--- config.mk ---
export PLATFORM = ihp-sg13g2
export DESIGN_NAME = cond_exec_unit
export DESIGN_NICKNAME = d
export VERILOG_FILES = /design/src/rtl/cond_pkg.sv /design/src/rtl/cond_check.sv /design/src/rtl/cond_exec_unit.sv
export SDC_FILE = /design/constraint.sdc
export NUM_CORES = 1
export LEC_CHECK = 0
export BUFFER_PORTS_ARGS = -buffer_cell sg13g2_buf_4
export CAP_MARGIN = 40
export CORE_AREA = 25 25 88 91
export DETAILED_ROUTE_END_ITERATION = 10
export DIE_AREA = 0 0 113 116
export MAX_ROUTING_LAYER = Metal4
export RECOVER_POWER = 25
export SLEW_MARGIN = 5
export SYNTH_ARGS = -nofsm -noshare
export SYNTH_HDL_FRONTEND = slang
export SYNTH_HIERARCHICAL = 1
export SYNTH_SLANG_ARGS = --single-unit
--- constraint.sdc ---
create_clock -name clk -period 1.4 [get_ports clk]
set_input_delay 0.42 -clock clk [delete_from_list [all_inputs] [get_ports clk]]
set_output_delay 0.42 -clock clk [all_outputs]
set_load 0.03 [all_outputs]
--- src/rtl/cond_pkg.sv ---
// Shared definitions for the ARM-style conditional-execution unit:
// condition codes, NZCV bit positions and flag-write group indices.
package cond_pkg;

    typedef enum logic [3:0] {
        EQ = 4'h0,
        NE = 4'h1,
        CS = 4'h2,
        CC = 4'h3,
        MI = 4'h4,
        PL = 4'h5,
        VS = 4'h6,
        VC = 4'h7,
        HI = 4'h8,
        LS = 4'h9,
        GE = 4'hA,
        LT = 4'hB,
        GT = 4'hC,
        LE = 4'hD,
        AL = 4'hE
    } cond_t;

    localparam int FLAG_N = 3;
    localparam int FLAG_Z = 2;
    localparam int FLAG_C = 1;
    localparam int FLAG_V = 0;

    // FlagWE bit that enables each flag group.
    localparam int FW_NZ = 1;
    localparam int FW_CV = 0;

endpackage

--- src/rtl/cond_check.sv ---
// Combinational ARM condition evaluator: pass=1 when the condition field
// holds for the given NZCV flags. Code 4'hF is treated as always-pass.
module cond_check
    import cond_pkg::*;
(
    input  logic [3:0] cond,
    input  logic [3:0] flags,
    output logic       pass
);

    logic w_n, w_z, w_c, w_v;

    assign w_n = flags[FLAG_N];
    assign w_z = flags[FLAG_Z];
    assign w_c = flags[FLAG_C];
    assign w_v = flags[FLAG_V];

    // NOTE: a default arm on the case covers every encoding, so no latch forms.
    always_comb begin
        case (cond)
            EQ:      pass = w_z;
            NE:      pass = !w_z;
            CS:      pass = w_c;
            CC:      pass = !w_c;
            MI:      pass = w_n;
            PL:      pass = !w_n;
            VS:      pass = w_v;
            VC:      pass = !w_v;
            HI:      pass = w_c && !w_z;
            LS:      pass = !w_c || w_z;
            GE:      pass = (w_n == w_v);
            LT:      pass = (w_n != w_v);
            GT:      pass = !w_z && (w_n == w_v);
            LE:      pass = w_z || (w_n != w_v);
            default: pass = 1'b1;
        endcase
    end

endmodule

--- src/rtl/cond_exec_unit.sv ---
// Execute-stage conditional logic: holds the architectural NZCV register,
// resolves branch-taken, and registers condition-gated controls into M.
module cond_exec_unit
    import cond_pkg::*;
#(
    parameter logic [3:0] FLAGS_RST = 4'b0000
) (
    input  logic       clk,
    input  logic       rst,
    input  logic       stall,
    input  logic       flush,
    input  logic [3:0] CondE,
    input  logic [1:0] FlagWE,
    input  logic [3:0] ALUFlagsE,
    input  logic       RegWriteE,
    input  logic       MemWriteE,
    input  logic       MemtoRegE,
    input  logic       BranchE,
    input  logic       NoWriteE,
    output logic       CondExE,
    output logic       PCSrcE,
    output logic [3:0] FlagsE,
    output logic       RegWriteM,
    output logic       MemWriteM,
    output logic       MemtoRegM
);

    logic [3:0] r_flags;
    logic       r_reg_write_m;
    logic       r_mem_write_m;
    logic       r_mem_to_reg_m;
    logic       w_cond_ex;

    // Evaluated against the stored flags, so a flag-setting instruction
    // affects only the instructions that follow it.
    cond_check u_cond_check (
        .cond  (CondE),
        .flags (r_flags),
        .pass  (w_cond_ex)
    );

    // NOTE: reset is synchronous here and state uses non-blocking assignments,
    // so every register samples its next value from the same pre-edge state.
    always_ff @(posedge clk) begin
        if (rst) begin
            r_flags <= FLAGS_RST;
        end else if (!stall && w_cond_ex) begin
            if (FlagWE[FW_NZ])
                r_flags[FLAG_N:FLAG_Z] <= ALUFlagsE[FLAG_N:FLAG_Z];
            if (FlagWE[FW_CV])
                r_flags[FLAG_C:FLAG_V] <= ALUFlagsE[FLAG_C:FLAG_V];
        end
    end

    // Flush inserts a bubble even while stalled; it never touches the flags.
    always_ff @(posedge clk) begin
        if (rst || flush) begin
            r_reg_write_m  <= 1'b0;
            r_mem_write_m  <= 1'b0;
            r_mem_to_reg_m <= 1'b0;
        end else if (!stall) begin
            r_reg_write_m  <= RegWriteE && w_cond_ex && !NoWriteE;
            r_mem_write_m  <= MemWriteE && w_cond_ex;
            r_mem_to_reg_m <= MemtoRegE;
        end
    end

    assign CondExE   = w_cond_ex;
    assign PCSrcE    = BranchE && w_cond_ex;
    assign FlagsE    = r_flags;
    assign RegWriteM = r_reg_write_m;
    assign MemWriteM = r_mem_write_m;
    assign MemtoRegM = r_mem_to_reg_m;

endmodule

==> impl_metrics.env, run 1 <==
export IMPL_crit_family="compound AO/OA/AOI/OAI gates"
export IMPL_slowest_stage="mux4_1"
export IMPL_maxSlewViolCount=0
export IMPL_max_slew_margin_rel_pct=94.1
export IMPL_ir_drop_mv=1.60
export IMPL_finalHoldViolations=0
export IMPL_nWellTaps=0
export IMPL_setup_viol=6
export IMPL_drv_fanout=0
export IMPL_cts_htree_levels=1
export IMPL_max_freq_mhz=624
export IMPL_critPathKind="primary input to primary output"
export IMPL_violations="negative setup slack"
export IMPL_worstMarginPinSlew_ns=0.149
export IMPL_synth_seq_cells=7
export IMPL_grt_pass1_vias=570
export IMPL_rsz0062_at_grt="yes"
export IMPL_worstSetupEndpointType="primary output"
export IMPL_period_minus_slack_ns=1.60
export IMPL_synth_seq_area_share_pct=39.3
export IMPL_io_buffers=27
export IMPL_metal3_usage_pct=5.15
export IMPL_crit_path_start_kind="primary input"
export IMPL_die_area_sq_um=13100
export IMPL_area_growth_pct=75.7
export IMPL_drtIter0Drc=24
export IMPL_register_area_sq_um=347
export IMPL_grt_busiest_layer="Metal2"
export IMPL_clock_skew_ns=0.00406
export IMPL_post_route_period_util_pct=115
export IMPL_p_per_area_nw_per_um2=334
export IMPL_ys_warn_count=4
export IMPL_fin_nets=124
export IMPL_power_leakage_nw=165
export IMPL_via_per_inst=5.31
export IMPL_wl_per_cell_um=26.0
export IMPL_grt_use_total_pct=4.05
export IMPL_num_fill_cells=262
export IMPL_use_metal4_pct=0
export IMPL_gp_congestion=0.685
export IMPL_clockBufferDepth=2
export IMPL_fin_util_pct=38.2
export IMPL_cts_sinks=7
export IMPL_hpwl_um=2290
export IMPL_grt_pass1_wl_um=4020
export IMPL_synth_top_flop_cell="dfrbpq_1"
export IMPL_grt_overflow_total=0
export IMPL_ant_nets=0
export IMPL_route_detailed_drc=0
export IMPL_synth_avg_cell_area_sq_um=16.5
export IMPL_synth_area_sq_um=873
export IMPL_cp_num_buf_inv=3
export IMPL_critical_path_cell_chain="buf_16 > mux4_1 > o21ai_1 > a221oi_1 > a21o_2 > buf_1 > buf_8"
export IMPL_hp_class="register to register"
export IMPL_dr_pass1_iters=4
export IMPL_cap_violations=0
export IMPL_cp_max_fo=3
export IMPL_drive_gt1_share_pct=36.5
export IMPL_multiInputGateArea_sq_um=535
export IMPL_antenna_found_initial=0
export IMPL_clk_latency_ns=0.15
export IMPL_vias=552
export IMPL_cts_tree="done"
export IMPL_crit_required_ns=0.98
export IMPL_yosys_cell_types_count=20
export IMPL_cts_root_buf="buf_2"
export IMPL_fin_ws_ns=-0.203
export IMPL_status="finished with violations"
export IMPL_num_rows=17
export IMPL_die_width_um=113
export IMPL_pin_count=28
export IMPL_grt_max_degree=9
export IMPL_clk_pin_slew_ns=0.05
export IMPL_die_y_um=116
export IMPL_start_util_pct=21.8
export IMPL_fin_hold_ws_ns=0.327
export IMPL_core_sq_um=4010
export IMPL_synth_cells=53
export IMPL_drt_wl_total_um=2710
export IMPL_worst_path_largest_cell_delay_ns=0.21
export IMPL_grt_use_metal2_pct=6.72
export IMPL_numCtsBuffers=3
export IMPL_arrival_ns=1.18
export IMPL_antenna_cells=0
area by class of cell:
type	count	area share [%]
multi-input cells	42	34.9
repair buffers	41	36.0
flip-flops and latches	7	22.6
inverters	3	1.07
clock inverters	1	0.355
tie cells	7	3.31
clock buffers	3	1.78
final timing paths:
| path | from | end | slack [ns] | cells past startpoint |
|---|---|---|---|---|
| setup / recovery | CondE[1] | CondExE | -0.20 | 7 |
| hold / removal | MemtoRegM | MemtoRegM | 0.33 | 2 |
| setup reg to reg | FlagsE[3] | FlagsE[3] | -0.05 | 9 |
| hold reg to reg | MemtoRegM | MemtoRegM | 0.33 | 2 |
cell families after synthesis:
group | after synthesis | synth area share (%)
and+or+nand+nor | 24 | 26.6
AOI/OAI and AO/OA | 10 | 13.1
DFF | 7 | 39.3
muxes | 6 | 15.0
buffers and inverters | 3 | 1.87
xor gates and xnor gates | 2 | 3.33
other | 1 | 0.832
repair_timing:
action,CTS,global route
resized for setup,3,8
endpoints found under the setup margin,6,8
pin swaps,2,7
setup buffers,3,2
hold buffers,0,0
cell usage in the layout, fill, tap and decap left out, types with 2 or more instances in the layout:
master    netlist  routed
a21oi_1         3       3
nor2b_1         9       8
mux2_1          4       4
a22oi_1         2       2
tiehi           1       7
inv_1           3       4
xnor2_1         2       2
nand2b_1        2       2
dfrbpq_1        7       5
nand3b_1        4       4
buf_4           0      22
buf_1           0      14
buf_2           0       3
buf_8           0       3
dfrbpq_2        0       2
nor3_1          5       2
nor3_2          0       3
a221oi_1        3       3
synthesized netlist by cell type, drive strengths merged (2+ instances only):
| master | count | area [sq um] |
|---|---|---|
| nor2b | 9 | 81.6 |
| xnor2 | 2 | 29.0 |
| nand3b | 4 | 50.8 |
| a21oi | 3 | 27.2 |
| nand2b | 2 | 18.1 |
| nor3 | 5 | 45.4 |
| dfrbpq | 7 | 343 |
| mux2 | 5 | 92.5 |
| inv | 3 | 16.3 |
| a22oi | 2 | 21.7 |
| a221oi | 3 | 43.5 |
report_power, final:
part	total, W	switching, W	internal (W)
clock	0.0000898	0.0000453	0.0000444
combinational	0.000139	0.0000538	0.0000855
sequential	0.000283	0.00000445	0.000279
total	0.000512	0.000104	0.000409
layer usage:
layer,vias up,wire length (um)
Metal4,0,30
Metal3,12,1340
Metal2,242,1330
Metal1,298,-
Metal5,-,0
state kept, by name, indices dropped and copies added (netlist names):
| name | cells |
|---|---|
| RegWriteM | 1 |
| MemtoRegM | 1 |
| MemWriteM | 1 |
| FlagsE | 4 |
worst register-to-register path: stages, from the launching register on:
cell	delay [ns]
dfrbpq_2	0.20
xnor2_1	0.15
nand3b_1	0.13
a221oi_1	0.18
a21o_2	0.12
buf_1	0.09
buf_8	0.08
nand3b_1	0.13
mux2_1	0.16
nor2b_1	0.09
stage by stage:
step                      instance area (sq um)  total power, W  setup slack, ns  std cells  setup TNS (ns)
after floorplan                             920        0.000339           -0.115         59          -0.115
after global placement                     1380        0.000400           -0.210         95          -0.996
after detailed placement                   1380        0.000403           -0.243         95           -1.32
after CTS                                  1470        0.000504           -0.216        102          -0.519
after global routing                       1530        0.000535           -0.248        104           -1.19
final                                      1530        0.000512           -0.203        104          -0.760
Note: power is estimated with default switching activity, not from simulation.
==> inputs of run 2 (changes only) <==
--- a/config.mk
+++ b/config.mk
@@ -5,6 +5,7 @@
 export SDC_FILE = /design/constraint.sdc
 export NUM_CORES = 1
 export LEC_CHECK = 0
+export ABC_AREA = 1
 export BUFFER_PORTS_ARGS = -buffer_cell sg13g2_buf_4
 export CAP_MARGIN = 40
 export CORE_AREA = 25 25 88 91
==> run 2 against run 1 <==
Largest cell class is now multi-input gates. Register-to-register slack improved by 0.14 ns. Global-route usage about the same. Highest routed layer unchanged. Sequential cell count unchanged. The flow still finishes with violations (negative setup slack).
==> impl_metrics.env, run 2 <==
export IMPL_status="finished with violations"
export IMPL_violations="negative setup slack"
export IMPL_ant_nets=0
export IMPL_drive_gt1_share_pct=35.3
export IMPL_synth_seq_area_share_pct=34.7
export IMPL_clk_pin_slew_ns=0.04
export IMPL_wl_per_cell_um=19.8
export IMPL_antenna_cells=0
export IMPL_via_per_inst=4.57
export IMPL_antenna_found_initial=0
export IMPL_area_growth_pct=64.4
export IMPL_arrival_ns=1.11
export IMPL_layout_commonest_cell="buf_4"
export IMPL_drv_fanout=0
export IMPL_cp_max_fo=3
export IMPL_post_route_period_util_pct=109
export IMPL_ir_drop_mv=4.81
export IMPL_fin_util_pct=40.5
export IMPL_worstSetupEndpointType="primary output"
export IMPL_multiInputGateArea_sq_um=532
export IMPL_rsz0062_at_grt="yes"
export IMPL_drtIter0Drc=29
export IMPL_synth_most_common_cell="nand2_1"
export IMPL_crit_path_start_kind="primary input"
export IMPL_fin_nets=156
export IMPL_max_freq_mhz=653
export IMPL_max_slew_margin_rel_pct=94.3
export IMPL_synth_top_flop_cell="dfrbpq_1"
export IMPL_ys_top_cells_by_area="dfrbpq_1 35%, nand2_1 19%, nand3_1 12%, inv_1 10%, nor2b_1 5.5%"
export IMPL_clock_skew_ns=0.00343
export IMPL_setup_viol=2
export IMPL_cts_tree="done"
export IMPL_nWellTaps=0
export IMPL_die_y_um=116
export IMPL_yosys_top_cells_count="26 x nand2_1, 19 x inv_1, 13 x nand3_1"
export IMPL_gp_congestion=0.640
export IMPL_power_leakage_nw=158
export IMPL_grt_pass1_wl_um=4170
export IMPL_vias=622
export IMPL_core_sq_um=4010
export IMPL_setup_tns_final_ns=-0.214
export IMPL_wl_metal3_um=1380
export IMPL_fin_total_pwr_w=0.000540
export IMPL_io_buffers=27
export IMPL_start_util_pct=24.7
export IMPL_grt_max_degree=7
export IMPL_synth_cells=89
export IMPL_clockBufferDepth=2
export IMPL_wl_metal2_um=1300
export IMPL_critPathKind="primary input to primary output"
export IMPL_route_detailed_drc=0
export IMPL_p_per_area_nw_per_um2=332
export IMPL_hpwl_um=2230
export IMPL_num_rows=17
export IMPL_grt_pass1_vias=677
export IMPL_final_cell_mix="23 x buf_4, 22 x nand2_1, 18 x inv_1, 13 x nand3_1, 10 x buf_1"
export IMPL_hp_class="register to register"
export IMPL_fin_ws_ns=-0.132
export IMPL_synth_avg_cell_area_sq_um=11.1
export IMPL_die_width_um=113
export IMPL_period_minus_slack_ns=1.53
export IMPL_num_fill_cells=267
export IMPL_ys_warn_count=4
export IMPL_numCtsBuffers=3
export IMPL_cts_root_buf="buf_2"
export IMPL_largest_reg_flops=4
export IMPL_synth_seq_cells=7
export IMPL_maxSlewViolCount=0
export IMPL_grt_use_total_pct=4.03
export IMPL_clk_latency_ns=0.15
export IMPL_register_area_sq_um=347
export IMPL_die_area_sq_um=13100
export IMPL_cts_htree_levels=1
export IMPL_design_area_sq_um=1630
export IMPL_synth_area_sq_um=989
export IMPL_worstMarginPinSlew_ns=0.143
export IMPL_yosys_area_top_type="dfrbpq_1"
export IMPL_cts_sinks=7
export IMPL_top_layer_used="Metal4"
export IMPL_dpl_cell_area_sq_um=1480
export IMPL_crit_required_ns=0.98
export IMPL_synth_top_cell_area_share_pct=34.7
export IMPL_cap_violations=0
export IMPL_grt_overflow_total=0
export IMPL_yosys_cell_types_count=15
export IMPL_pin_count=28
export IMPL_dr_pass1_iters=4
export IMPL_hold_buffers=0
export IMPL_finalHoldViolations=0
export IMPL_drt_wl_total_um=2690
export IMPL_wl_metal4_um=10
[run 2: cell types whose count changed after synthesis, moves of 3 or more]
cell      previous run  this run
inv_4                0         3
nand2_2              0         3
mux2_1               4         0
nor3_1               5         0
nor2b_1              9         6
nand3b_1             4         0
a221oi_1             3         0
nand2_1              1        26
inv_1                3        19
nand3_1              0        13
[run 2: critical path, cell delays in order]
cell and delay (ns):
buf_4 0.06, inv_2 0.04, nand3_1 0.11, nand2_1 0.05, nand2_1 0.05, nor2b_2 0.09, nor2b_2 0.06, nand2_2 0.07
nand2_2 0.06, inv_4 0.03, buf_8 0.07
[run 2: through the flow]
stage	worst slack (ns)	cells	hold slack, ns
floorplan	-0.0486	95	0.366
global placement	-0.148	129	0.296
detailed placement	-0.162	129	0.307
CTS	-0.126	137	0.321
global route	-0.192	136	0.343
finish	-0.132	136	0.316
[run 2: worst paths after layout]
| kind | slack [ns] | cells past startpoint | from | to |
|---|---|---|---|---|
| worst max-delay path | -0.13 | 11 | CondE[2] | PCSrcE |
| worst min-delay path | 0.32 | 2 | RegWriteM | RegWriteM |
| worst max register to register | 0.09 | 14 | FlagsE[0] | FlagsE[1] |
| worst min register to register | 0.32 | 2 | RegWriteM | RegWriteM |
[run 2: cells by family after synthesis]
group | after synthesis | synth area share (%)
xor+xnor | 1 | 1.47
other cells | 1 | 0.734
buf+inv | 22 | 13.8
flops | 7 | 34.7
simple gates | 52 | 43.7
compound gates | 6 | 5.68
[run 2: report_power, final]
| group | total, W | internal [W] | switching, W |
|---|---|---|---|
| Clock | 0.0000914 | 0.0000444 | 0.0000468 |
| Sequential | 0.000292 | 0.000283 | 0.00000827 |
| Combinational | 0.000157 | 0.0000829 | 0.0000746 |
[run 2: area by class of cell]
| class | count | share of cell area [%] |
|---|---|---|
| flip-flops and latches | 7 | 21.3 |
| repair buffers | 37 | 31.6 |
| inverters | 22 | 9.26 |
| tie cells | 7 | 3.13 |
| multi-input cells | 59 | 32.7 |
| clock inverters | 1 | 0.335 |
| clock buffers | 3 | 1.67 |
[run 2: timing repair]
action	CTS	global route
setup buffers	4	1
setup endpoints to repair	2	8
pin swaps	6	7
resized for setup	9	6
[run 2: metal layers]
metal / GRT usage [%] / vias to the layer above
Metal1: - / 359
Metal2: 6.22 / 258
Metal3: 5.49 / 5
Metal4: 0 / 0
Metal5: - / -
==> inputs of run 3 (changes only) <==
--- a/config.mk
+++ b/config.mk
@@ -9,10 +9,12 @@
 export BUFFER_PORTS_ARGS = -buffer_cell sg13g2_buf_4
 export CAP_MARGIN = 40
 export CORE_AREA = 25 25 88 91
+export CTS_BUF_LIST = sg13g2_buf_16
 export DETAILED_ROUTE_END_ITERATION = 10
 export DIE_AREA = 0 0 113 116
 export MAX_ROUTING_LAYER = Metal4
 export RECOVER_POWER = 25
+export REMOVE_ABC_BUFFERS = 1
 export SLEW_MARGIN = 5
 export SYNTH_ARGS = -nofsm -noshare
 export SYNTH_HDL_FRONTEND = slang
==> run 3 against run 2 <==
The run still ends with negative setup slack unresolved. Worst setup slack improved by 0.027 ns. Non-clock buffer count rose by 1. Sequential cell count did not move. Hold slack got worse by 0.012 ns. Combinational power fell by 7%. Largest power group is now the clock network. Final cell count rose by 0.74%. Maximum frequency rose by 1.8%.
==> impl_metrics.env, run 3 (synthesis gave the netlist of run 2 again) <==
export IMPL_status="finished with violations"
export IMPL_violations="negative setup slack"
export IMPL_grt_pass1_vias=711
export IMPL_start_util_pct=24.7
export IMPL_wl_metal2_um=1040
export IMPL_max_slew_margin_rel_pct=94.3
export IMPL_die_y_um=116
export IMPL_cts_htree_levels=1
export IMPL_clk_pin_slew_ns=0.02
export IMPL_period_minus_slack_ns=1.51
export IMPL_grt_overflow_total=0
export IMPL_cap_violations=0
export IMPL_route_detailed_drc=0
export IMPL_max_freq_mhz=664
export IMPL_die_width_um=113
export IMPL_cts_root_buf="buf_16"
export IMPL_antenna_found_initial=0
export IMPL_layout_commonest_cell="nand2_1"
export IMPL_clock_skew_ns=0.000817
export IMPL_worstSetupEndpointType="primary output"
export IMPL_core_sq_um=4010
export IMPL_ir_drop_mv=5.80
export IMPL_wl_metal3_um=1500
export IMPL_antenna_cells=0
export IMPL_critical_path_cell_chain="buf_16 > inv_8 > nand2_2 > nand3_1 > nand2_1 > nand2_1 > nor2b_2 > nor2b_2 > nand2_2 > nand2_2 > inv_2 > buf_8"
export IMPL_numCtsBuffers=3
export IMPL_drtIter0Drc=38
export IMPL_dr_pass1_iters=4
export IMPL_setup_tns_final_ns=-0.168
export IMPL_pin_count=28
export IMPL_drt_wl_total_um=2560
export IMPL_power_leakage_nw=156
export IMPL_grt_max_degree=7
export IMPL_setup_viol=2
export IMPL_via_per_inst=4.64
export IMPL_hp_class="register to register"
export IMPL_fin_util_pct=42.5
export IMPL_clk_latency_ns=0.12
export IMPL_vias=636
export IMPL_grt_use_total_pct=4.13
export IMPL_fin_hold_ws_ns=0.304
export IMPL_grt_pass1_wl_um=4300
export IMPL_crit_required_ns=0.98
export IMPL_largest_reg_flops=4
export IMPL_drive_gt1_share_pct=29.9
export IMPL_slowest_stage="nand3_1"
export IMPL_cts_sinks=7
export IMPL_final_cell_mix="24 x nand2_1, 23 x buf_4, 19 x inv_1, 13 x nand3_1, 12 x buf_1"
export IMPL_design_area_sq_um=1700
export IMPL_gp_congestion=0.695
export IMPL_wl_per_cell_um=18.7
export IMPL_finalHoldViolations=0
export IMPL_cp_num_buf_inv=4
export IMPL_post_route_period_util_pct=108
export IMPL_arrival_ns=1.09
export IMPL_drv_fanout=0
export IMPL_num_rows=17
export IMPL_cts_tree="done"
export IMPL_hpwl_um=2290
export IMPL_cp_max_fo=4
export IMPL_fin_nets=157
export IMPL_hold_buffers=0
export IMPL_p_per_area_nw_per_um2=485
export IMPL_worst_path_largest_cell_delay_ns=0.10
export IMPL_ant_nets=0
export IMPL_r2r_slack_ns=0.11
export IMPL_area_growth_pct=72.3
export IMPL_top_layer_used="Metal4"
export IMPL_wl_metal4_um=17
export IMPL_die_area_sq_um=13100
export IMPL_dpl_cell_area_sq_um=1490
export IMPL_crit_path_start_kind="primary input"
export IMPL_io_buffers=27
export IMPL_critPathKind="primary input to primary output"
export IMPL_clockBufferDepth=2
export IMPL_nWellTaps=0
export IMPL_maxSlewViolCount=0
export IMPL_worstMarginPinSlew_ns=0.142
export IMPL_rsz0062_at_grt="yes"
export IMPL_crit_family="simple AND/OR/NAND/NOR gates"
export IMPL_fin_ws_ns=-0.105
export IMPL_cp_common_cell="nand2_2"
export IMPL_num_fill_cells=259
## run 3: changes by cell type in the layout (fill, tap and decap cells not counted), moves of 2 or more
| cell | change |
|---|---|
| buf_16 | +3 |
| dfrbpq_2 | -2 |
| dfrbpq_1 | +2 |
| nand2_1 | +2 |
| buf_1 | +2 |
| nand2_2 | -2 |
| buf_2 | -3 |
## run 3: final timing paths
check        startpoint   endpoint  depth (start not counted)
max            CondE[1]     PCSrcE                         12
min           RegWriteM  RegWriteM                          2
max reg2reg   FlagsE[3]  FlagsE[2]                         13
min reg2reg   RegWriteM  RegWriteM                          2
## run 3: through the flow
| stage | power (W) | instances | setup slack, ns |
|---|---|---|---|
| after CTS | 0.000832 | 137 | -0.111 |
| after global placement | 0.000427 | 131 | -0.104 |
| after detailed placement | 0.000429 | 131 | -0.144 |
| after global routing | 0.000857 | 137 | -0.186 |
| final | 0.000827 | 137 | -0.105 |
| after floorplan | 0.000359 | 95 | -0.0940 |
## run 3: worst reg2reg max path: stages, from the launching register on
cell and delay [ns]:
dfrbpq_1 0.25, inv_1 0.05, nand2_1 0.05, nand2_1 0.05
nand2_1 0.03, nand3_1 0.07, a21oi_1 0.08, nand2_1 0.07
nand2_2 0.06, buf_1 0.13, inv_4 0.04, nor2_2 0.11
nand3_1 0.10, nor2b_1 0.09
## run 3: where the power goes
group | switching, W | total [W] | internal [W]
Combinational | 0.0000704 | 0.000146 | 0.0000758
Clock | 0.0000749 | 0.000388 | 0.000313
Sequential | 0.00000813 | 0.000292 | 0.000284
## run 3: final cells by class
| class | instances | area, sq um | area share [%] |
|---|---|---|---|
| multi-input cells | 59 | 519 | 30.5 |
| repair buffers | 38 | 504 | 29.6 |
| flip-flops and latches | 7 | 343 | 20.1 |
| inverters | 22 | 145 | 8.52 |
| clock buffers | 3 | 136 | 7.99 |
| tie cells | 7 | 50.8 | 2.98 |
| clock inverters | 1 | 5.44 | 0.319 |
## run 3: metal layers
layer / global-route usage [%] / up-vias
Metal5: - / -
Metal2: 5.63 / 268
Metal1: - / 364
Metal4: 0 / 0
Metal3: 6.22 / 4
## run 3: what timing repair did
action                                  4_1_cts  5_1_grt
endpoints found under the setup margin        2        8
setup buffers                                 2        1
gates cloned                                  0        0
pin swaps                                     5        7
gates resized for setup                       8        2
